This design was run with a modified .lib file in place of the original IHP SG13G2 PDK's. Gate delays, capacitances and power were changed (see the excerpt below), so these are not the results of the original IHP SG13G2. The PDK's .lef, .gds and wire RC files are unchanged.

### src/rtl/mem_port_arbiter_pkg.sv
// mem_arb_pkg: shared types and defaults for the unified memory port arbiter.
// Holds the FSM state enum, the transaction owner enum and the default
// starvation limit used when the fetch starvation guard is built in.
package mem_arb_pkg;

  typedef enum logic [1:0] {
    ST_IDLE = 2'd0,
    ST_REQ  = 2'd1,
    ST_WAIT = 2'd2
  } state_t;

  typedef enum logic [1:0] {
    OWN_NONE = 2'd0,
    OWN_IF   = 2'd1,
    OWN_DATA = 2'd2
  } owner_t;

  localparam int STARVE_MAX_DEF = 4;

endpackage

### src/rtl/mem_port_arbiter_if.sv
// mem_port_arbiter_if: bundles the fetch, data and memory-side signals of the
// arbiter. Modport master is the arbiter's view (it masters the memory port
// and answers the two requesters); modport slave is the surrounding system.
interface mem_port_arbiter_if #(
  parameter int ADDR_W = 32,
  parameter int DATA_W = 32
);
  // instruction fetch side
  logic                  if_req;
  logic [ADDR_W-1:0]     if_addr;
  logic                  if_flush;
  logic                  if_gnt;
  logic                  if_rvalid;
  logic [DATA_W-1:0]     if_rdata;
  // load/store side
  logic                  d_req;
  logic                  d_we;
  logic [ADDR_W-1:0]     d_addr;
  logic [DATA_W-1:0]     d_wdata;
  logic [DATA_W/8-1:0]   d_be;
  logic                  d_gnt;
  logic                  d_rvalid;
  logic [DATA_W-1:0]     d_rdata;
  // memory side
  logic                  mem_req;
  logic                  mem_we;
  logic [ADDR_W-1:0]     mem_addr;
  logic [DATA_W-1:0]     mem_wdata;
  logic [DATA_W/8-1:0]   mem_be;
  logic                  mem_gnt;
  logic                  mem_rvalid;
  logic [DATA_W-1:0]     mem_rdata;
  // pipeline halt
  logic                  fetch_stall;
  logic                  data_stall;

  modport master (
    input  if_req, if_addr, if_flush,
    output if_gnt, if_rvalid, if_rdata,
    input  d_req, d_we, d_addr, d_wdata, d_be,
    output d_gnt, d_rvalid, d_rdata,
    output mem_req, mem_we, mem_addr, mem_wdata, mem_be,
    input  mem_gnt, mem_rvalid, mem_rdata,
    output fetch_stall, data_stall
  );

  modport slave (
    output if_req, if_addr, if_flush,
    input  if_gnt, if_rvalid, if_rdata,
    output d_req, d_we, d_addr, d_wdata, d_be,
    input  d_gnt, d_rvalid, d_rdata,
    input  mem_req, mem_we, mem_addr, mem_wdata, mem_be,
    output mem_gnt, mem_rvalid, mem_rdata,
    input  fetch_stall, data_stall
  );

endinterface

### src/rtl/mem_port_arbiter.sv
// mem_port_arbiter: shares one memory port between fetch and load/store, one
// transaction in flight; grant is combinational in IDLE, best-case rvalid two
// cycles after grant; memory backpressure holds REQ with stable fields.
// Ports: clk, rst (async, active-high), bus (mem_port_arbiter_if.master).
// Optional: define MEMARB_STARVE_GUARD_EN to force a fetch grant after
// STARVE_MAX consecutive data grants taken while fetch was waiting.
module mem_port_arbiter #(
  parameter int ADDR_W     = 32,
  parameter int DATA_W     = 32,
  parameter int STARVE_MAX = mem_arb_pkg::STARVE_MAX_DEF
) (
  input  logic                clk,
  input  logic                rst,
  mem_port_arbiter_if.master  bus
);
  import mem_arb_pkg::*;

  if (STARVE_MAX < 1 || STARVE_MAX > 15) begin : g_bad_starve_max
    $error("mem_port_arbiter: STARVE_MAX must be in 1..15");
  end

  state_t              state_q, state_d;
  owner_t              owner_q, owner_d;
  logic                drop_q, drop_d;
  logic                mem_we_q;
  logic [ADDR_W-1:0]   mem_addr_q;
  logic [DATA_W-1:0]   mem_wdata_q;
  logic [DATA_W/8-1:0] mem_be_q;
  logic [DATA_W-1:0]   if_rdata_q, d_rdata_q;

  logic if_gnt_c, d_gnt_c, if_rvalid_c, d_rvalid_c, mem_req_c;
  logic if_ok, force_if;

  // A flush in the same cycle as a fetch request withholds the fetch grant.
  assign if_ok = bus.if_req && !bus.if_flush;

`ifdef MEMARB_STARVE_GUARD_EN
  logic [3:0] starve_q;

  // Compared with >= and saturated so a flush-blocked forced cycle cannot
  // let the count run past the limit and starve fetch indefinitely.
  assign force_if = if_ok && (starve_q >= 4'(STARVE_MAX));

  always_ff @(posedge clk or posedge rst) begin
    if (rst) begin
      starve_q <= 4'd0;
    end else if (state_q == ST_IDLE) begin
      if (if_gnt_c || !bus.if_req)
        starve_q <= 4'd0;
      else if (d_gnt_c && starve_q != 4'hF)
        starve_q <= starve_q + 4'd1;
    end
  end
`else
  assign force_if = 1'b0;
`endif

  always_comb begin
    state_d     = state_q;
    owner_d     = owner_q;
    drop_d      = drop_q;
    if_gnt_c    = 1'b0;
    d_gnt_c     = 1'b0;
    if_rvalid_c = 1'b0;
    d_rvalid_c  = 1'b0;
    mem_req_c   = 1'b0;
    case (state_q)
      ST_IDLE: begin
        if (bus.d_req && !force_if) begin
          d_gnt_c = 1'b1;
          owner_d = OWN_DATA;
          state_d = ST_REQ;
        end else if (if_ok) begin
          if_gnt_c = 1'b1;
          owner_d  = OWN_IF;
          state_d  = ST_REQ;
        end
      end
      ST_REQ: begin
        mem_req_c = 1'b1;
        if (bus.if_flush && owner_q == OWN_IF) drop_d = 1'b1;
        if (bus.mem_gnt) state_d = ST_WAIT;
      end
      ST_WAIT: begin
        if (bus.if_flush && owner_q == OWN_IF) drop_d = 1'b1;
        if (bus.mem_rvalid) begin
          // A flush arriving with the response still discards it.
          if (owner_q == OWN_IF)   if_rvalid_c = !drop_q && !bus.if_flush;
          if (owner_q == OWN_DATA) d_rvalid_c  = 1'b1;
          state_d = ST_IDLE;
          owner_d = OWN_NONE;
          drop_d  = 1'b0;
        end
      end
      default: begin
        state_d = ST_IDLE;
        owner_d = OWN_NONE;
        drop_d  = 1'b0;
      end
    endcase
  end

  always_ff @(posedge clk or posedge rst) begin
    if (rst) begin
      state_q     <= ST_IDLE;
      owner_q     <= OWN_NONE;
      drop_q      <= 1'b0;
      mem_we_q    <= 1'b0;
      mem_addr_q  <= '0;
      mem_wdata_q <= '0;
      mem_be_q    <= '0;
      if_rdata_q  <= '0;
      d_rdata_q   <= '0;
    end else begin
      state_q <= state_d;
      owner_q <= owner_d;
      drop_q  <= drop_d;
      if (d_gnt_c) begin
        mem_we_q    <= bus.d_we;
        mem_addr_q  <= bus.d_addr;
        mem_wdata_q <= bus.d_wdata;
        mem_be_q    <= bus.d_be;
      end else if (if_gnt_c) begin
        mem_we_q    <= 1'b0;
        mem_addr_q  <= bus.if_addr;
        mem_wdata_q <= '0;
        mem_be_q    <= '1;
      end
      if (if_rvalid_c) if_rdata_q <= bus.mem_rdata;
      if (d_rvalid_c)  d_rdata_q  <= bus.mem_rdata;
    end
  end

  // mem_req comes straight from the state register so reset drops it at once.
  assign bus.mem_req   = mem_req_c;
  assign bus.mem_we    = mem_we_q;
  assign bus.mem_addr  = mem_addr_q;
  assign bus.mem_wdata = mem_wdata_q;
  assign bus.mem_be    = mem_be_q;

  assign bus.if_gnt    = if_gnt_c;
  assign bus.d_gnt     = d_gnt_c;
  assign bus.if_rvalid = if_rvalid_c;
  assign bus.d_rvalid  = d_rvalid_c;
  assign bus.if_rdata  = if_rvalid_c ? bus.mem_rdata : if_rdata_q;
  assign bus.d_rdata   = d_rvalid_c  ? bus.mem_rdata : d_rdata_q;

  assign bus.fetch_stall = (bus.if_req || owner_q == OWN_IF)   && !if_rvalid_c;
  assign bus.data_stall  = (bus.d_req  || owner_q == OWN_DATA) && !d_rvalid_c;

endmodule

### src/flat_wrapper.sv
// flat-port wrapper written by rule: the top's interface ports become plain ports
module mem_port_arbiter_flat import mem_arb_pkg::*;
#(
  parameter int ADDR_W     = 32,
  parameter int DATA_W     = 32,
  parameter int STARVE_MAX = mem_arb_pkg::STARVE_MAX_DEF
)
  (clk, rst, bus_if_req, bus_if_addr, bus_if_flush, bus_if_gnt, bus_if_rvalid, bus_if_rdata, bus_d_req, bus_d_we, bus_d_addr, bus_d_wdata, bus_d_be, bus_d_gnt, bus_d_rvalid, bus_d_rdata, bus_mem_req, bus_mem_we, bus_mem_addr, bus_mem_wdata, bus_mem_be, bus_mem_gnt, bus_mem_rvalid, bus_mem_rdata, bus_fetch_stall, bus_data_stall);
  mem_port_arbiter_if #(.ADDR_W(ADDR_W), .DATA_W(DATA_W)) bus_i ();
  input  logic clk;
  input  logic rst;
  input wire logic [$bits(bus_i.if_req)-1:0] bus_if_req;
  input wire logic [$bits(bus_i.if_addr)-1:0] bus_if_addr;
  input wire logic [$bits(bus_i.if_flush)-1:0] bus_if_flush;
  output wire logic [$bits(bus_i.if_gnt)-1:0] bus_if_gnt;
  output wire logic [$bits(bus_i.if_rvalid)-1:0] bus_if_rvalid;
  output wire logic [$bits(bus_i.if_rdata)-1:0] bus_if_rdata;
  input wire logic [$bits(bus_i.d_req)-1:0] bus_d_req;
  input wire logic [$bits(bus_i.d_we)-1:0] bus_d_we;
  input wire logic [$bits(bus_i.d_addr)-1:0] bus_d_addr;
  input wire logic [$bits(bus_i.d_wdata)-1:0] bus_d_wdata;
  input wire logic [$bits(bus_i.d_be)-1:0] bus_d_be;
  output wire logic [$bits(bus_i.d_gnt)-1:0] bus_d_gnt;
  output wire logic [$bits(bus_i.d_rvalid)-1:0] bus_d_rvalid;
  output wire logic [$bits(bus_i.d_rdata)-1:0] bus_d_rdata;
  output wire logic [$bits(bus_i.mem_req)-1:0] bus_mem_req;
  output wire logic [$bits(bus_i.mem_we)-1:0] bus_mem_we;
  output wire logic [$bits(bus_i.mem_addr)-1:0] bus_mem_addr;
  output wire logic [$bits(bus_i.mem_wdata)-1:0] bus_mem_wdata;
  output wire logic [$bits(bus_i.mem_be)-1:0] bus_mem_be;
  input wire logic [$bits(bus_i.mem_gnt)-1:0] bus_mem_gnt;
  input wire logic [$bits(bus_i.mem_rvalid)-1:0] bus_mem_rvalid;
  input wire logic [$bits(bus_i.mem_rdata)-1:0] bus_mem_rdata;
  output wire logic [$bits(bus_i.fetch_stall)-1:0] bus_fetch_stall;
  output wire logic [$bits(bus_i.data_stall)-1:0] bus_data_stall;
  assign bus_i.if_req = bus_if_req;
  assign bus_i.if_addr = bus_if_addr;
  assign bus_i.if_flush = bus_if_flush;
  assign bus_if_gnt = bus_i.if_gnt;
  assign bus_if_rvalid = bus_i.if_rvalid;
  assign bus_if_rdata = bus_i.if_rdata;
  assign bus_i.d_req = bus_d_req;
  assign bus_i.d_we = bus_d_we;
  assign bus_i.d_addr = bus_d_addr;
  assign bus_i.d_wdata = bus_d_wdata;
  assign bus_i.d_be = bus_d_be;
  assign bus_d_gnt = bus_i.d_gnt;
  assign bus_d_rvalid = bus_i.d_rvalid;
  assign bus_d_rdata = bus_i.d_rdata;
  assign bus_mem_req = bus_i.mem_req;
  assign bus_mem_we = bus_i.mem_we;
  assign bus_mem_addr = bus_i.mem_addr;
  assign bus_mem_wdata = bus_i.mem_wdata;
  assign bus_mem_be = bus_i.mem_be;
  assign bus_i.mem_gnt = bus_mem_gnt;
  assign bus_i.mem_rvalid = bus_mem_rvalid;
  assign bus_i.mem_rdata = bus_mem_rdata;
  assign bus_fetch_stall = bus_i.fetch_stall;
  assign bus_data_stall = bus_i.data_stall;
  mem_port_arbiter #(.ADDR_W(ADDR_W), .DATA_W(DATA_W), .STARVE_MAX(STARVE_MAX)) u_core (.clk(clk), .rst(rst), .bus(bus_i));
endmodule
### config.mk
export PLATFORM = ihp-sg13g2
export DESIGN_NAME = mem_port_arbiter_flat
export DESIGN_NICKNAME = d
export VERILOG_FILES = /design/src/rtl/mem_port_arbiter_pkg.sv /design/src/rtl/mem_port_arbiter_if.sv /design/src/rtl/mem_port_arbiter.sv /design/src/flat_wrapper.sv
export SDC_FILE = /design/constraint.sdc
export NUM_CORES = 1
export LEC_CHECK = 0
export BUFFER_PORTS_ARGS = -buffer_cell sg13g2_buf_1
export CORE_UTILIZATION = 53
export CTS_CLUSTER_SIZE = 5
export DETAILED_ROUTE_END_ITERATION = 8
export GPL_TIMING_DRIVEN = 0
export HOLD_SLACK_MARGIN = 0.03
export LIB_FILES = /design/modified/sg13g2_stdcell_typ_1p20V_25C.lib
export MAX_ROUTING_LAYER = Metal4
export PLACE_DENSITY = 0.87
export SYNTH_ARGS = -nofsm -noshare
export SYNTH_HDL_FRONTEND = slang
export SYNTH_SLANG_ARGS = --single-unit
### constraint.sdc
create_clock -name clk -period 5.6 [get_ports clk]
set_input_delay 0.56 -clock clk [delete_from_list [all_inputs] [get_ports clk]]
set_output_delay 0.56 -clock clk [all_outputs]
set_load 0.02 [all_outputs]
### ihp-sg13g2_excerpts/config.mk
# Some lines of ihp-sg13g2/config.mk
# The design's config.mk overrides what is set with ?=.
export DONT_USE_CELLS += \
sg13g2_lgcp_1 \
sg13g2_sighold \
sg13g2_slgcp_1 \
sg13g2_dfrbp_2
export CORE_MARGIN ?= 17.5
export PLACE_DENSITY ?= 0.65
export MIN_ROUTING_LAYER    ?= Metal2
export MAX_ROUTING_LAYER    ?= Metal5
### ihp-sg13g2_excerpts/tech.lef
# Some lines of ihp-sg13g2/lef/sg13g2_tech.lef
LAYER Metal1
  TYPE ROUTING ;
  DIRECTION HORIZONTAL ;
  PITCH 0.42 ;
  WIDTH 0.16 ;
END Metal1
LAYER Metal2
  TYPE ROUTING ;
  DIRECTION VERTICAL ;
  PITCH 0.48 ;
  WIDTH 0.20 ;
END Metal2
LAYER Metal3
  TYPE ROUTING ;
  DIRECTION HORIZONTAL ;
  PITCH 0.42 ;
  WIDTH 0.20 ;
END Metal3
LAYER Metal4
  TYPE ROUTING ;
  DIRECTION VERTICAL ;
  PITCH 0.48 ;
  WIDTH 0.20 ;
END Metal4
LAYER Metal5
  TYPE ROUTING ;
  DIRECTION HORIZONTAL ;
  PITCH 0.42 ;
  WIDTH 0.20 ;
END Metal5
# Some lines of ihp-sg13g2/lef/sg13g2_stdcell.lef
SITE CoreSite
  CLASS CORE ;
  SIZE 0.48 BY 3.78 ;
END CoreSite
### ihp-sg13g2_excerpts/setRC.tcl
# Some lines of ihp-sg13g2/setRC.tcl
# kohm/um and pF/um, for estimates until the routed wires are extracted.
set_layer_rc -layer Metal2 -resistance 2.53519E-03 -capacitance 1.69121E-04
set_layer_rc -layer Metal3 -resistance 1.54329E-03 -capacitance 1.82832E-04
set_layer_rc -layer Metal4 -resistance 6.31424E-04 -capacitance 1.66454E-04
set_layer_rc -layer Metal5 -resistance 6.84051E-04 -capacitance 8.57431E-05
set_wire_rc -signal -resistance 2.07259E-03 -capacitance 1.73072E-04
set_wire_rc -clock -resistance 2.48603E-03 -capacitance 1.44812E-04
### ihp-sg13g2_excerpts/modified/cells.lib
/* modified .lib: these are not the original PDK's values */
/* An excerpt, not the whole library; the values are the modified ones that the flow read. It holds,
   for a selection of cell families, the type with the most instances after synthesis (run 1). Some
   cells of the worst setup path after synthesis (run 1) are included. Delay tables are given for
   some arcs of that path, cut to the rows and columns near its slews and loads. Where several
   tables fit an arc's edges, the slowest sets its delay; tables that set no delay on this path are
   left out. Further tables are examples, with their first few index points only. Everything else is
   left out. */
/* /design/modified/sg13g2_stdcell_typ_1p20V_25C.lib (modified) */
library (sg13g2_stdcell_typ_1p20V_25C) {
  delay_model : table_lookup;
  capacitive_load_unit (1,pf);
  leakage_power_unit : "1pW";
  time_unit : "1ns";
  voltage_unit : "1V";
  nom_voltage : 1.2;
  power_lut_template (POWER_7x7ds1) {
    variable_1 : input_transition_time;
    variable_2 : total_output_net_capacitance;
  }
  lu_table_template (TIMING_DELAY_7x7ds1) {
    variable_1 : input_net_transition;
    variable_2 : total_output_net_capacitance;
  }
  power_lut_template (passive_POWER_7x1ds1) {
    variable_1 : input_transition_time;
  }
  cell (sg13g2_a22oi_1) {
    area : 10.8486;
    cell_leakage_power : 186.079;
    pin (Y) {
      direction : "output";
      function : "!((A1*A2)+(B1*B2))";
      timing () {
        related_pin : "A1";
        timing_sense : negative_unate;
        timing_type : combinational;
        cell_rise (TIMING_DELAY_7x7ds1) {
          index_1 ("0.0186, 0.0966");
          index_2 ("0.001, 0.0234");
          values ( \
            "0.0421787, 0.144729", \
            "0.0639818, 0.170708" \
          );
        }
      }
    }
    pin (A1) {
      direction : "input";
      capacitance : 0.00332086;
    }
    pin (A2) {
      direction : "input";
      capacitance : 0.00331239;
    }
    pin (B1) {
      direction : "input";
      capacitance : 0.00325052;
    }
    pin (B2) {
      direction : "input";
      capacitance : 0.00322647;
    }
  }
  cell (sg13g2_buf_1) {
    area : 7.2576;
    cell_leakage_power : 229.459;
    pin (X) {
      direction : "output";
      function : "A";
    }
    pin (A) {
      direction : "input";
      capacitance : 0.00328192;
    }
  }
  cell (sg13g2_buf_8) {
    area : 23.5872;
    pin (X) {
      direction : "output";
      function : "A";
      timing () {
        related_pin : "A";
        timing_sense : positive_unate;
        timing_type : combinational;
        cell_rise (TIMING_DELAY_7x7ds1) {
          index_1 ("0.0186, 0.0966, 0.174");
          index_2 ("0.001, 0.1872");
          values ( \
            "0.0519595, 0.119701", \
            "0.087121, 0.155956", \
            "0.109997, 0.180658" \
          );
        }
      }
    }
    pin (A) {
      direction : "input";
      capacitance : 0.0124204;
    }
  }
  cell (sg13g2_dfrbpq_1) {
    area : 48.9888;
    cell_leakage_power : 571.778;
    pin (Q) {
      direction : "output";
      function : "IQ";
      timing () {
        related_pin : "CLK";
        timing_sense : non_unate;
        timing_type : rising_edge;
        cell_rise (TIMING_DELAY_7x7ds1) {
          index_1 ("0.0186, 0.0966, 0.174");
          index_2 ("0.001, 0.0234, 0.039");
          values ( \
            "0.107855, 0.152874, 0.182762", \
            "0.133779, 0.179194, 0.209162", \
            "0.151491, 0.196822, 0.226783" \
          );
        }
      }
    }
    pin (CLK) {
      direction : "input";
      capacitance : 0.00337901;
      internal_power () {
        rise_power (passive_POWER_7x1ds1) {
          index_1 ("0.0186, 0.0966, 0.174");
          values ( \
            "0.0170121, 0.0164172, 0.0164578" \
          );
        }
      }
    }
    pin (D) {
      direction : "input";
      capacitance : 0.00173194;
    }
    pin (RESET_B) {
      direction : "input";
      capacitance : 0.00620573;
    }
    ff (IQ,IQN) {
      clear : "RESET_B'";
      clocked_on : "CLK";
      next_state : "D";
    }
  }
  cell (sg13g2_inv_1) {
    area : 5.4432;
    cell_leakage_power : 74.3438;
    pin (Y) {
      direction : "output";
      function : "!(A)";
      timing () {
        related_pin : "A";
        timing_sense : negative_unate;
        timing_type : combinational;
        cell_rise (TIMING_DELAY_7x7ds1) {
          index_1 ("0.0186, 0.0966");
          index_2 ("0.001, 0.0234, 0.039");
          values ( \
            "0.0135727, 0.056032, 0.0845704", \
            "0.02629, 0.0840701, 0.113746" \
          );
        }
      }
    }
    pin (A) {
      direction : "input";
      capacitance : 0.00358431;
    }
  }
  cell (sg13g2_mux2_1) {
    area : 18.144;
    cell_leakage_power : 408.923;
    pin (X) {
      direction : "output";
      function : "(!S*A0)+(S*A1)";
      internal_power () {
        related_pin : "S";
        rise_power (POWER_7x7ds1) {
          index_1 ("0.0186, 0.0966");
          index_2 ("0.001, 0.0234");
          values ( \
            "0.00798756, 0.00832249", \
            "0.00790718, 0.00822512" \
          );
        }
      }
    }
    pin (A0) {
      direction : "input";
      capacitance : 0.00358691;
    }
    pin (A1) {
      direction : "input";
      capacitance : 0.00372115;
    }
    pin (S) {
      direction : "input";
      capacitance : 0.0065149;
    }
  }
  cell (sg13g2_mux2_2) {
    area : 19.9584;
    pin (X) {
      direction : "output";
      function : "(!S*A0)+(S*A1)";
      timing () {
        related_pin : "S";
        timing_sense : negative_unate;
        timing_type : combinational;
        when : "(A0 * !A1)";
        cell_fall (TIMING_DELAY_7x7ds1) {
          index_1 ("0.0186, 0.0966");
          index_2 ("0.001, 0.0468");
          values ( \
            "0.129568, 0.193229", \
            "0.156587, 0.220452" \
          );
        }
      }
    }
    pin (A0) {
      direction : "input";
      capacitance : 0.00357598;
    }
    pin (A1) {
      direction : "input";
      capacitance : 0.0037091;
    }
    pin (S) {
      direction : "input";
      capacitance : 0.00650441;
    }
  }
  cell (sg13g2_nand3_1) {
    area : 9.072;
    cell_leakage_power : 173.498;
    pin (Y) {
      direction : "output";
      function : "!(A*B*C)";
    }
    pin (A) {
      direction : "input";
      capacitance : 0.00391649;
    }
    pin (B) {
      direction : "input";
      capacitance : 0.00409291;
    }
    pin (C) {
      direction : "input";
      capacitance : 0.00405167;
    }
  }
  cell (sg13g2_nand3b_1) {
    area : 12.7008;
    pin (Y) {
      direction : "output";
      function : "!(!A_N*B*C)";
      timing () {
        related_pin : "B";
        timing_sense : negative_unate;
        timing_type : combinational;
        cell_fall (TIMING_DELAY_7x7ds1) {
          index_1 ("0.0186, 0.0966");
          index_2 ("0.001, 0.0234");
          values ( \
            "0.0455475, 0.15586", \
            "0.0656326, 0.183011" \
          );
        }
      }
    }
    pin (A_N) {
      direction : "input";
      capacitance : 0.00302268;
    }
    pin (B) {
      direction : "input";
      capacitance : 0.0040434;
    }
    pin (C) {
      direction : "input";
      capacitance : 0.00406618;
    }
  }
  cell (sg13g2_nor3_1) {
    area : 9.072;
    cell_leakage_power : 135.97;
    pin (Y) {
      direction : "output";
      function : "!(A+B+C)";
      internal_power () {
        related_pin : "C";
        rise_power (POWER_7x7ds1) {
          index_1 ("0.0186, 0.0966, 0.174");
          index_2 ("0.001, 0.0234, 0.039");
          values ( \
            "0.00547493, 0.00607717, 0.00606531", \
            "0.00522612, 0.00568176, 0.00570956", \
            "0.00544318, 0.00557898, 0.00560785" \
          );
        }
      }
    }
    pin (A) {
      direction : "input";
      capacitance : 0.00304109;
    }
    pin (B) {
      direction : "input";
      capacitance : 0.00305248;
    }
    pin (C) {
      direction : "input";
      capacitance : 0.00292775;
    }
  }
  cell (sg13g2_nor4_2) {
    area : 21.7728;
    pin (Y) {
      direction : "output";
      function : "!(A+B+C+D)";
      timing () {
        related_pin : "C";
        timing_sense : negative_unate;
        timing_type : combinational;
        cell_rise (TIMING_DELAY_7x7ds1) {
          index_1 ("0.0186, 0.0966");
          index_2 ("0.001, 0.0468");
          values ( \
            "0.0512342, 0.205243", \
            "0.0644924, 0.219872" \
          );
        }
      }
    }
    pin (A) {
      direction : "input";
      capacitance : 0.00581647;
    }
    pin (B) {
      direction : "input";
      capacitance : 0.00577433;
    }
    pin (C) {
      direction : "input";
      capacitance : 0.00572878;
    }
    pin (D) {
      direction : "input";
      capacitance : 0.00558931;
    }
  }
  cell (sg13g2_o21ai_1) {
    area : 9.072;
    cell_leakage_power : 236.817;
    pin (Y) {
      direction : "output";
      function : "!((A1+A2)*B1)";
      timing () {
        related_pin : "A1";
        timing_sense : negative_unate;
        timing_type : combinational;
        cell_rise (TIMING_DELAY_7x7ds1) {
          index_1 ("0.0186, 0.0966");
          index_2 ("0.001, 0.0234, 0.039");
          values ( \
            "0.0447838, 0.14983, 0.221759", \
            "0.0638834, 0.171541, 0.24366" \
          );
        }
      }
    }
    pin (A1) {
      direction : "input";
      capacitance : 0.00360756;
    }
    pin (A2) {
      direction : "input";
      capacitance : 0.00357444;
    }
    pin (B1) {
      direction : "input";
      capacitance : 0.0034343;
    }
  }
  cell (sg13g2_or2_2) {
    area : 10.8864;
    cell_leakage_power : 300.933;
    pin (X) {
      direction : "output";
      function : "(A+B)";
      timing () {
        related_pin : "A";
        timing_sense : positive_unate;
        timing_type : combinational;
        cell_rise (TIMING_DELAY_7x7ds1) {
          index_1 ("0.0186, 0.0966");
          index_2 ("0.001, 0.0468");
          values ( \
            "0.0632485, 0.131278", \
            "0.102716, 0.171475" \
          );
        }
      }
    }
    pin (A) {
      direction : "input";
      capacitance : 0.00265258;
    }
    pin (B) {
      direction : "input";
      capacitance : 0.00246632;
    }
  }
}
(results with the modified .lib)
# [Use of the excerpt's cells after synthesis (run 1)]
[synth_cell_usage] lib_cell="dfrbpq_1" n=138 total_area_um2=6760.5
[synth_cell_usage] lib_cell="nor3_1" n=67 total_area_um2=607.8
[synth_cell_usage] lib_cell="mux2_1" n=52 total_area_um2=943.5
[synth_cell_usage] lib_cell="inv_1" n=47 total_area_um2=255.8
[synth_cell_usage] lib_cell="o21ai_1" n=38 total_area_um2=344.7
[synth_cell_usage] lib_cell="nand3_1" n=34 total_area_um2=308.4
[synth_cell_usage] lib_cell="buf_1" n=26 total_area_um2=188.7
[synth_cell_usage] lib_cell="buf_8" n=12 total_area_um2=283.0
[synth_cell_usage] lib_cell="mux2_2" n=12 total_area_um2=239.5
[synth_cell_usage] lib_cell="a22oi_1" n=6 total_area_um2=65.1
[synth_cell_usage] lib_cell="or2_2" n=2 total_area_um2=21.8
[synth_cell_usage] lib_cell="nor4_2" n=1 total_area_um2=21.8
[synth_cell_usage] lib_cell="nand3b_1" n=1 total_area_um2=12.7
[synth_cell_usage] lib_cell="other types (11)" n=127 total_area_um2=1300.9
[synth_cell_usage] lib_cell="total" n=563 total_area_um2=11354.3

# [Slew, load and delay along the worst setup path after synthesis (run 1)]
# No wires, ideal clock.
[synth_path_start] kind="input -> output" input_arrival_ns=0.5600
[synth_path_arcs] lib_cell="nand3b_1" pins="B -> Y" edge_in_out="rise -> fall" in_slew_ns=0.0000 fanout=2 load_pF=0.0086 cell_delay_ns=0.0774 t_out_ns=0.6374
[synth_path_arcs] lib_cell="nor4_2" pins="C -> Y" edge_in_out="fall -> rise" in_slew_ns=0.0787 fanout=1 load_pF=0.0126 cell_delay_ns=0.1008 t_out_ns=0.7382
[synth_path_arcs] lib_cell="buf_8" pins="A -> X" edge_in_out="rise -> rise" in_slew_ns=0.0952 fanout=7 load_pF=0.0892 cell_delay_ns=0.1191 t_out_ns=0.8573
[synth_path_arcs] lib_cell="buf_8" pins="A -> X" edge_in_out="rise -> rise" in_slew_ns=0.0552 fanout=10 load_pF=0.0757 cell_delay_ns=0.0958 t_out_ns=0.9531
[synth_path_arcs] lib_cell="mux2_2" pins="S -> X" edge_in_out="rise -> fall" in_slew_ns=0.0481 fanout=2 load_pF=0.0217 cell_delay_ns=0.1686 t_out_ns=1.1217
[synth_capture] arrival_time_ns=1.1217 required_ns=5.0400 slack_ns=3.9183

(results with the modified .lib)
==> metrics.yaml, run 1 <==
outcome:
  outcome: "complete, but fails checks"
  failed_checks: "fanout limit"
floorplanning:
  die_h_um: 181.4
  dieWidth_um: 181.4
  initial_core_util_pct: 54.17
  core.rowCount: 38
  core_mm2: 0.02096
  dieArea_mm2: 0.03290
  taps: 0
  pin_count: 280
pwr:
  p_seq_share_pct: 53.8
  switching_share_pct: 24.31
  internal-power_uw: 4369
  total_leakage_power_uw: 0.7672
  combPwrFrac_pct: 23.3
  vdd_ir_drop_max_uv: 8131
  pwr-share-clk_pct: 22.8
  pwr_density_cell_mw_per_mm2: 373.9
  p_sw_uw: 1404
drt:
  drtIter0Drc: 416
  postRouteWirelength_mm: 30.06
  drcViolationCount: 0
  dr_wl_metal4_um: 700
  ant_nets: 0
  wl_metal3_mm: 13.97
  routedWlPerCell_um: 30.99
  via_per_inst: 5.908
  num_vias: 5731
  dr.pass1.iters: 6
  wl_metal2_mm: 15.39
cells_and_area:
  register_area_mm2: 0.006760
  n_antenna_cell: 0
  fillers: 894
  utilization_pct: 73.66
  final_nets: 1102
  multiInputGateArea_mm2: 0.003656
  drive_above_1_share_pct: 9.485
  layout.cells.non_filler: 970
  syn2layout_area_growth_pct: 35.97
min_path:
  hold_depth: 2
  hp-class: "register to register"
  hold_start: "u_core.bus.mem_be[1]$_DFFE_PP0P_"
  min_to: "u_core.bus.mem_be[1]$_DFFE_PP0P_"
setup_path:
  rrSetupSlack_ns: 4.26
  path_class: "register to output port"
  r2r_start: "u_core.state_q[0]$_DFFE_PP0P_"
  ff2ff_path_depth: 10
  cp_max_fo: 8
  cp-startpoint: "u_core.state_q[1]$_DFFE_PP0P_"
  cp.required_ns: 5.04
  crit_arrival_ns: 1.75
  r2r-end: "u_core.bus.mem_addr[21]$_DFFE_PP0P_"
  start_kind: "register"
  endpoint_kind: "output port"
sta:
  worst_pin_slew_ns: 0.2779
  fin_skew_ns: 0.005995
  tns_ns: 0
  max_slew_margin_pct: 88.92
  report.final.setup_viol: 0
  hold_slack_ns: 0.1959
  rsz0062_at_grt: "no"
  period_needed_ns: 2.308
  finalCritPeriodShare_pct: 41.22
  fmax_ghz: 0.4332
  drv_slew: 0
  hold_viol: 0
  drv_fanout: 1
global_routing:
  grtUsagemetal2_pct: 29.97
  antenna_found_initial: 0
  grt_overflow: 0
  grt_pass1_wl_mm: 45.22
  gr-usage-metal4_pct: 0.08200
  grt_max_degree: 17
  grt_usage_pct: 16.76
  grt_pass1_vias: 6144
  grt_use_metal3_pct: 19.41
  grt.busiest_layer: "Metal2"
synth:
  synth.most_common_cell: "dfrbpq_1"
  ys_seq_area_share_pct: 59.54
  synth.avg_cell_area_um2: 20.17
  synth_common_cells: "dfrbpq_1, nor3_1, nor4_1"
  synth_area_mm2: 0.01135
  yosys_most_used_dff: "dfrbpq_1"
  synthCells: 563
  ys_top_cells_by_area: "dfrbpq_1, mux2_1, nor4_1, nor3_1, o21ai_1"
  synth_top_cell_by_area: "dfrbpq_1"
  ys_ff_latch: 138
  synth_top_area_share_pct: 59.54
  ys_warn_count: 1
  synthDistinctLibCells: 24
  syn_nets: 703
clock_tree:
  clock_sinks: 138
  cts_tree: "built"
  cts_setup_buffers: 0
  insertion_delay_ns: 0.39
  post_cts_resized: 0
  path_clk_slew_ns: 0.02
  ctsHoldBuffers: 0
  cts_made_buffers: 49
  ctsHtreeMaxLevel: 5
  clock_path_buffers: 3
  cts_root_buf: "buf_8"
placed_design:
  place_hpwl_mm: 24.04
  placed_cells: 911
  io_buffer_count: 278
  gp_congestion: 0.7792
flow_run:
  cap_violations: 0
## critical path, stage by stage, from the launching register on
cell and delay [ns]:
dfrbpq_1 0.14, buf_8 0.07, buf_1 0.14, nand3b_1 0.13, nor4_2 0.11, buf_8 0.12
buf_16 0.08, buf_1 0.23, mux2_1 0.20, buf_1 0.12
## registers in the layout (all words and copies together) (netlist names)
name / flops
u_core.owner_q: 2
u_core.d_rdata_q: 32
u_core.if_rdata_q: 32
u_core.state_q: 2
u_core.bus.mem_wdata: 32
u_core.bus.mem_be: 4
u_core.drop_q: 1
u_core.bus.mem_we: 1
u_core.bus.mem_addr: 32
## power groups by stage
stage	Clock [uW]	Combinational, uW	Sequential [uW]
after CTS	1320	1350	3110
after global routing	1380	1450	3130
after floorplan	0	733	3230
after global placement	0	1270	3120
after detailed placement	0	1350	3120
final	1320	1350	3110
## routing by layer
layer	vias to the layer above	share of wire, %
Metal5	-	0
Metal4	0	2.3
Metal3	140	46
Metal2	2670	51
Metal1	2921	-
## cell usage in the layout (no fill, tap or decap), drive strengths merged
cell type,Yosys,routed
a21oi,4,4
mux2,64,64
or2,2,2
a21o,1,1
o21ai,38,38
dfrbpq,138,138
a22oi,6,6
nor2,35,35
nand3,34,34
inv,47,57
buf,52,449
nand3b,1,1
nor2b,6,6
nor4,65,65
nor3,67,67
nand4,1,1
nand2b,2,2
## cells by family (layout without fill, tap and decap cells)
logic type	count (synthesis)	count (layout)	share of synthesized area (%)
muxes	64	64	10.42
AOI/OAI and AO/OA	49	49	4.041
and+or+nand+nor	213	213	17.74
buffers and inverters	99	506	8.262
DFF	138	138	59.54
## worst max-delay path by stage
stage               cells past startpoint  slack (ns)                                   to
floorplan                               1        3.10   u_core.bus.mem_addr[0]$_DFFE_PP0P_
global placement                        2        2.54  u_core.bus.mem_addr[19]$_DFFE_PP0P_
detailed placement                      8        3.43                     bus_if_rdata[16]
CTS                                     9        3.27                     bus_if_rdata[16]
global route                            9        3.17                     bus_if_rdata[16]
finish                                  9        3.29                     bus_if_rdata[17]
## metrics by stage
| stage | power [uW] | instance area [um^2] | setup WS, ns |
|---|---|---|---|
| floorplan | 3959 | 11350 | 3.096 |
| global placement | 4384 | 13370 | 2.537 |
| detailed placement | 4466 | 13880 | 3.426 |
| CTS | 5784 | 15440 | 3.270 |
| global route | 5960 | 15440 | 3.171 |
| finish | 5773 | 15440 | 3.292 |
## cell type report
type	count	share of cell area, %
inverters	47	1.657
plain buffers	52	4.419
clock buffers	49	9.743
flip-flops and latches	138	43.79
clock inverters	10	0.3526
multi-input cells	326	23.68
repair buffers	348	16.36
Note: power is estimated with default switching activity, not from simulation.
==> run 2: changes to the inputs <==
--- a/config.mk
+++ b/config.mk
@@ -5,15 +5,16 @@
 export SDC_FILE = /design/constraint.sdc
 export NUM_CORES = 1
 export LEC_CHECK = 0
+export ABC_AREA = 1
 export BUFFER_PORTS_ARGS = -buffer_cell sg13g2_buf_1
-export CORE_UTILIZATION = 53
+export CORE_UTILIZATION = 51
 export CTS_CLUSTER_SIZE = 5
 export DETAILED_ROUTE_END_ITERATION = 8
 export GPL_TIMING_DRIVEN = 0
 export HOLD_SLACK_MARGIN = 0.03
 export LIB_FILES = /design/modified/sg13g2_stdcell_typ_1p20V_25C.lib
 export MAX_ROUTING_LAYER = Metal4
-export PLACE_DENSITY = 0.87
+export PLACE_DENSITY = 0.83
 export SYNTH_ARGS = -nofsm -noshare
 export SYNTH_HDL_FRONTEND = slang
 export SYNTH_SLANG_ARGS = --single-unit
==> constraint.sdc (replaced) <==
create_clock -name clk -period 2.35 [get_ports clk]
set_input_delay 0.235 -clock clk [delete_from_list [all_inputs] [get_ports clk]]
set_output_delay 0.235 -clock clk [all_outputs]
set_load 0.02 [all_outputs]
(results with the modified .lib)
==> run 2 against run 1 <==
  * The flow still finishes with violations (fanout limit)
  * Count of clock-buffer cells in the layout did not move
  * Setup slack worse by 2.9 ns
  * Die area is 9.6% higher
  * Global-route usage up 5.3 points
  * Final area is 20% higher
  * Sequential share of layout area shrank 7.4 points
  * Via count increased by 43%
  * Worst hold slack worse by 0.13 ns
  * Cell count increased by 39%
  * Wire length up 44%
  * Clock power grew 140%
  * Sequential power increased by 140%
  * Critical path type unchanged
  * Largest cell class unchanged
==> metrics.yaml, run 2 <==
setup_path:
  r2r_start: "u_core.state_q[1]$_DFFE_PP0P_"
  r2r-end: "u_core.bus.mem_addr[0]$_DFFE_PP0P_"
  cp_max_fo: 8  # unchanged
  start_kind: "register"
  ff2ff_path_depth: 14  # +4
  cp.required_ns: 2.12  # -2.92 ns
  max_stage_delay_ns: 0.26  # +0.03 ns
  crit_arrival_ns: 1.73  # -0.02 ns
  rrSetupSlack_ns: 0.64  # -3.62 ns
  crit_path_cell_trace: "nand3_1 > buf_8 > buf_1 > buf_8 > buf_1 > nor3_1 > nor2_1 > buf_1"
  crit_path_top_delay_cell: "buf_1"
  path_class: "register to output port"
  endpoint_kind: "output port"
  path_common_cell: "buf_1"
cells_and_area:
  final_nets: 1481  # +34%
  drive_above_1_share_pct: 7.709  # -1.8 points
  syn2layout_area_growth_pct: 51.62
  fin_area_mm2: 0.01856  # +20%
  n_antenna_cell: 0  # unchanged
  layout_common_cells: "buf_1, nor2_1, dfrbpq_1"
  fillers: 825  # -7.7%
  final_common_cell: "buf_1"
  utilization_pct: 79.40  # +5.7 points
clock_tree:
  cts_setup_buffers: 0  # unchanged
  path_clk_slew_ns: 0.02  # about the same
  insertion_delay_ns: 0.40  # about the same
  post_cts_resized: 0  # unchanged
  cts_tree: "built"
  cts_made_buffers: 49  # unchanged
  ctsHoldBuffers: 135  # +135
  ctsHtreeMaxLevel: 5  # unchanged
  cts_root_buf: "buf_8"
  clock_path_buffers: 3  # unchanged
  clock_sinks: 138  # unchanged
global_routing:
  grt_pass1_vias: 8102  # +32%
  grt_max_degree: 17  # unchanged
  antenna_found_initial: 0  # unchanged
  grt_pass1_wl_mm: 63.75  # +41%
  grt_overflow: 0  # unchanged
  grt_usage_pct: 22.09  # +5.3 points
synth:
  ys_ff_latch: 138  # unchanged
  synth_area_mm2: 0.01224  # +7.8%
  synthDistinctLibCells: 17  # -29%
  synth_top_cell_by_area: "dfrbpq_1"
  yosys_most_used_dff: "dfrbpq_1"
  synth_common_cells: "nor2_1, dfrbpq_1, nor3_1"
  ys_seq_area_share_pct: 55.24  # -4.3 points
  synth_top_area_share_pct: 55.24  # -4.3 points
  synth.most_common_cell: "nor2_1"
  ys_top_cells_by_area: "dfrbpq_1, nor2_1, nor3_1, buf_8, inv_1"
  ys_warn_count: 1  # unchanged
  synth.avg_cell_area_um2: 15.24  # -24%
  syn_nets: 943  # +34%
  synthCells: 803  # +43%
pwr:
  vdd_ir_drop_max_uv: 16040  # +97%
  pwr_density_cell_mw_per_mm2: 812.3  # +120%
  switching_share_pct: 26.77  # +2.5 points
  p_sw_uw: 4035  # +190%
  pwr-share-clk_pct: 21.3  # -1.5 points
  power_uw: 15070  # +160%
  internal-power_uw: 11040  # +150%
  total_leakage_power_uw: 0.8294  # +8.1%
  p_seq_share_pct: 50.0  # -3.8 points
  combPwrFrac_pct: 28.8  # +5.5 points
floorplanning:
  die_h_um: 189.9  # +4.7%
  core_mm2: 0.02337  # +11%
  dieArea_mm2: 0.03606  # +9.6%
  pin_count: 280  # unchanged
  taps: 0  # unchanged
  dieWidth_um: 189.9  # +4.7%
  initial_core_util_pct: 52.37  # -1.8 points
  core.rowCount: 40  # +5.3%
sta:
  rsz0062_at_grt: "no"
  fin_skew_ns: 0.01119  # +0.005200 ns
  period_needed_ns: 1.961
  max_slew_margin_pct: 84.67  # -4.2 points
  finalCritPeriodShare_pct: 83.44
  worst_pin_slew_ns: 0.3843  # +0.1064 ns
  report.final.setup_viol: 0  # unchanged
  final.setup.worst_slack_ns: 0.3891  # -2.903 ns
  fmax_ghz: 0.5100
  drv_fanout: 1  # unchanged
  drv_slew: 0  # unchanged
  hold_viol: 0  # unchanged
drt:
  postRouteWirelength_mm: 43.29  # +44%
  drcViolationCount: 0  # unchanged
  routedWlPerCell_um: 32.09  # +3.6%
  ant_nets: 0  # unchanged
  wl_metal3_mm: 17.25  # +23%
  wl_metal2_mm: 20.75  # +35%
  drtIter0Drc: 733  # +76%
  dr_wl_metal4_mm: 5.287  # +660%
  dr.pass1.iters: 5  # -1
  num_vias: 8206  # +43%
  via_per_inst: 6.083  # +3.0%
placed_design:
  place_hpwl_mm: 25.25  # +5.0%
  place_area_mm2: 0.01479  # +6.6%
  gp_congestion: 0.7737  # -0.71%
  place_ws_ns: 0.6942  # -2.732 ns
  io_buffer_count: 279  # +0.36%
min_path:
  hold_depth: 4  # +2
  hold_start: "bus_d_req"
  hp-class: "input port to register"
  min_to: "u_core.state_q[1]$_DFFE_PP0P_"
outcome:
  outcome: "complete, but fails checks"
  failed_checks: "fanout limit"
flow_run:
  cap_violations: 0  # unchanged
## run 2: cell types whose count changed after synthesis, moves of 37 or more
cell     previous run  this run
nor3_1             67       136
nor2b_1             6        43
mux2_1             52         0
nor2_1             33       306
o21ai_1            38         0
nor4_1             64         0
## run 2: kinds of logic (layout without fill, tap and decap cells)
family	Yosys count	count (layout)	share of synthesized area [%]
AO/OA/AOI/OAI	2	2	0.1483
buffers and inverters	137	683	10.53
flip-flops	138	138	55.24
AND/OR/NAND/NOR	526	526	34.08
## run 2: power by group through the flow
stage               registers, uW  logic, uW  clock network (uW)
floorplan                    7770       2180                   0
global placement             7510       3570                   0
detailed placement           7500       3770                   0
CTS                          7470       4090                3150
global route                 7590       4620                3320
finish                       7530       4330                3200
## run 2: worst max-delay path: cells and delay by family (launching register included)
family	cells	cell delay (ns)
flip-flops	1	0.16
buffers and inverters	5	0.82
AND/OR/NAND/NOR	3	0.35
## run 2: stage by stage
stage	instances	TNS, ns	hold slack (ns)
final	1349	0	0.06641
after global routing	1349	0	0.05636
after CTS	1349	0	0.04143
after detailed placement	1155	0	0.1836
after global placement	1082	-58.09	0.1813
after floorplan	803	0	0.2051
## run 2: worst max-delay path by stage
stage                                               end  slack [ns]                     startpoint  cells after the start
global placement    u_core.bus.mem_addr[11]$_DFFE_PP0P_       -0.45                            rst                      2
global route                            bus_d_rdata[19]        0.31  u_core.state_q[1]$_DFFE_PP0P_                      8
detailed placement   u_core.bus.mem_addr[9]$_DFFE_PP0P_        0.69                      bus_d_req                     11
floorplan            u_core.bus.mem_addr[0]$_DFFE_PP0P_        0.17                            rst                      1
finish                                  bus_d_rdata[19]        0.39  u_core.state_q[1]$_DFFE_PP0P_                      8
CTS                                     bus_d_rdata[19]        0.41  u_core.state_q[0]$_DFFE_PP0P_                      9
## run 2: final cells by class
cell class	count	area [um^2]	area share (%)
Sequential cell	138	6760	36.43
Buffer	52	816.5	4.400
Inverter	85	471.7	2.542
Timing Repair Buffer	487	4759	25.65
Clock inverter	10	54.43	0.2933
Multi-Input combinational cell	528	4189	22.58
Clock buffer	49	1504	8.106
## run 2: metal layers
metal | global-route usage, % | part of all wire, % | vias to the layer above
Metal5 | - | 0 | -
Metal1 | - | - | 3668
Metal4 | 3.855 | 12 | 0
Metal2 | 40.81 | 48 | 3907
Metal3 | 21.72 | 40 | 631
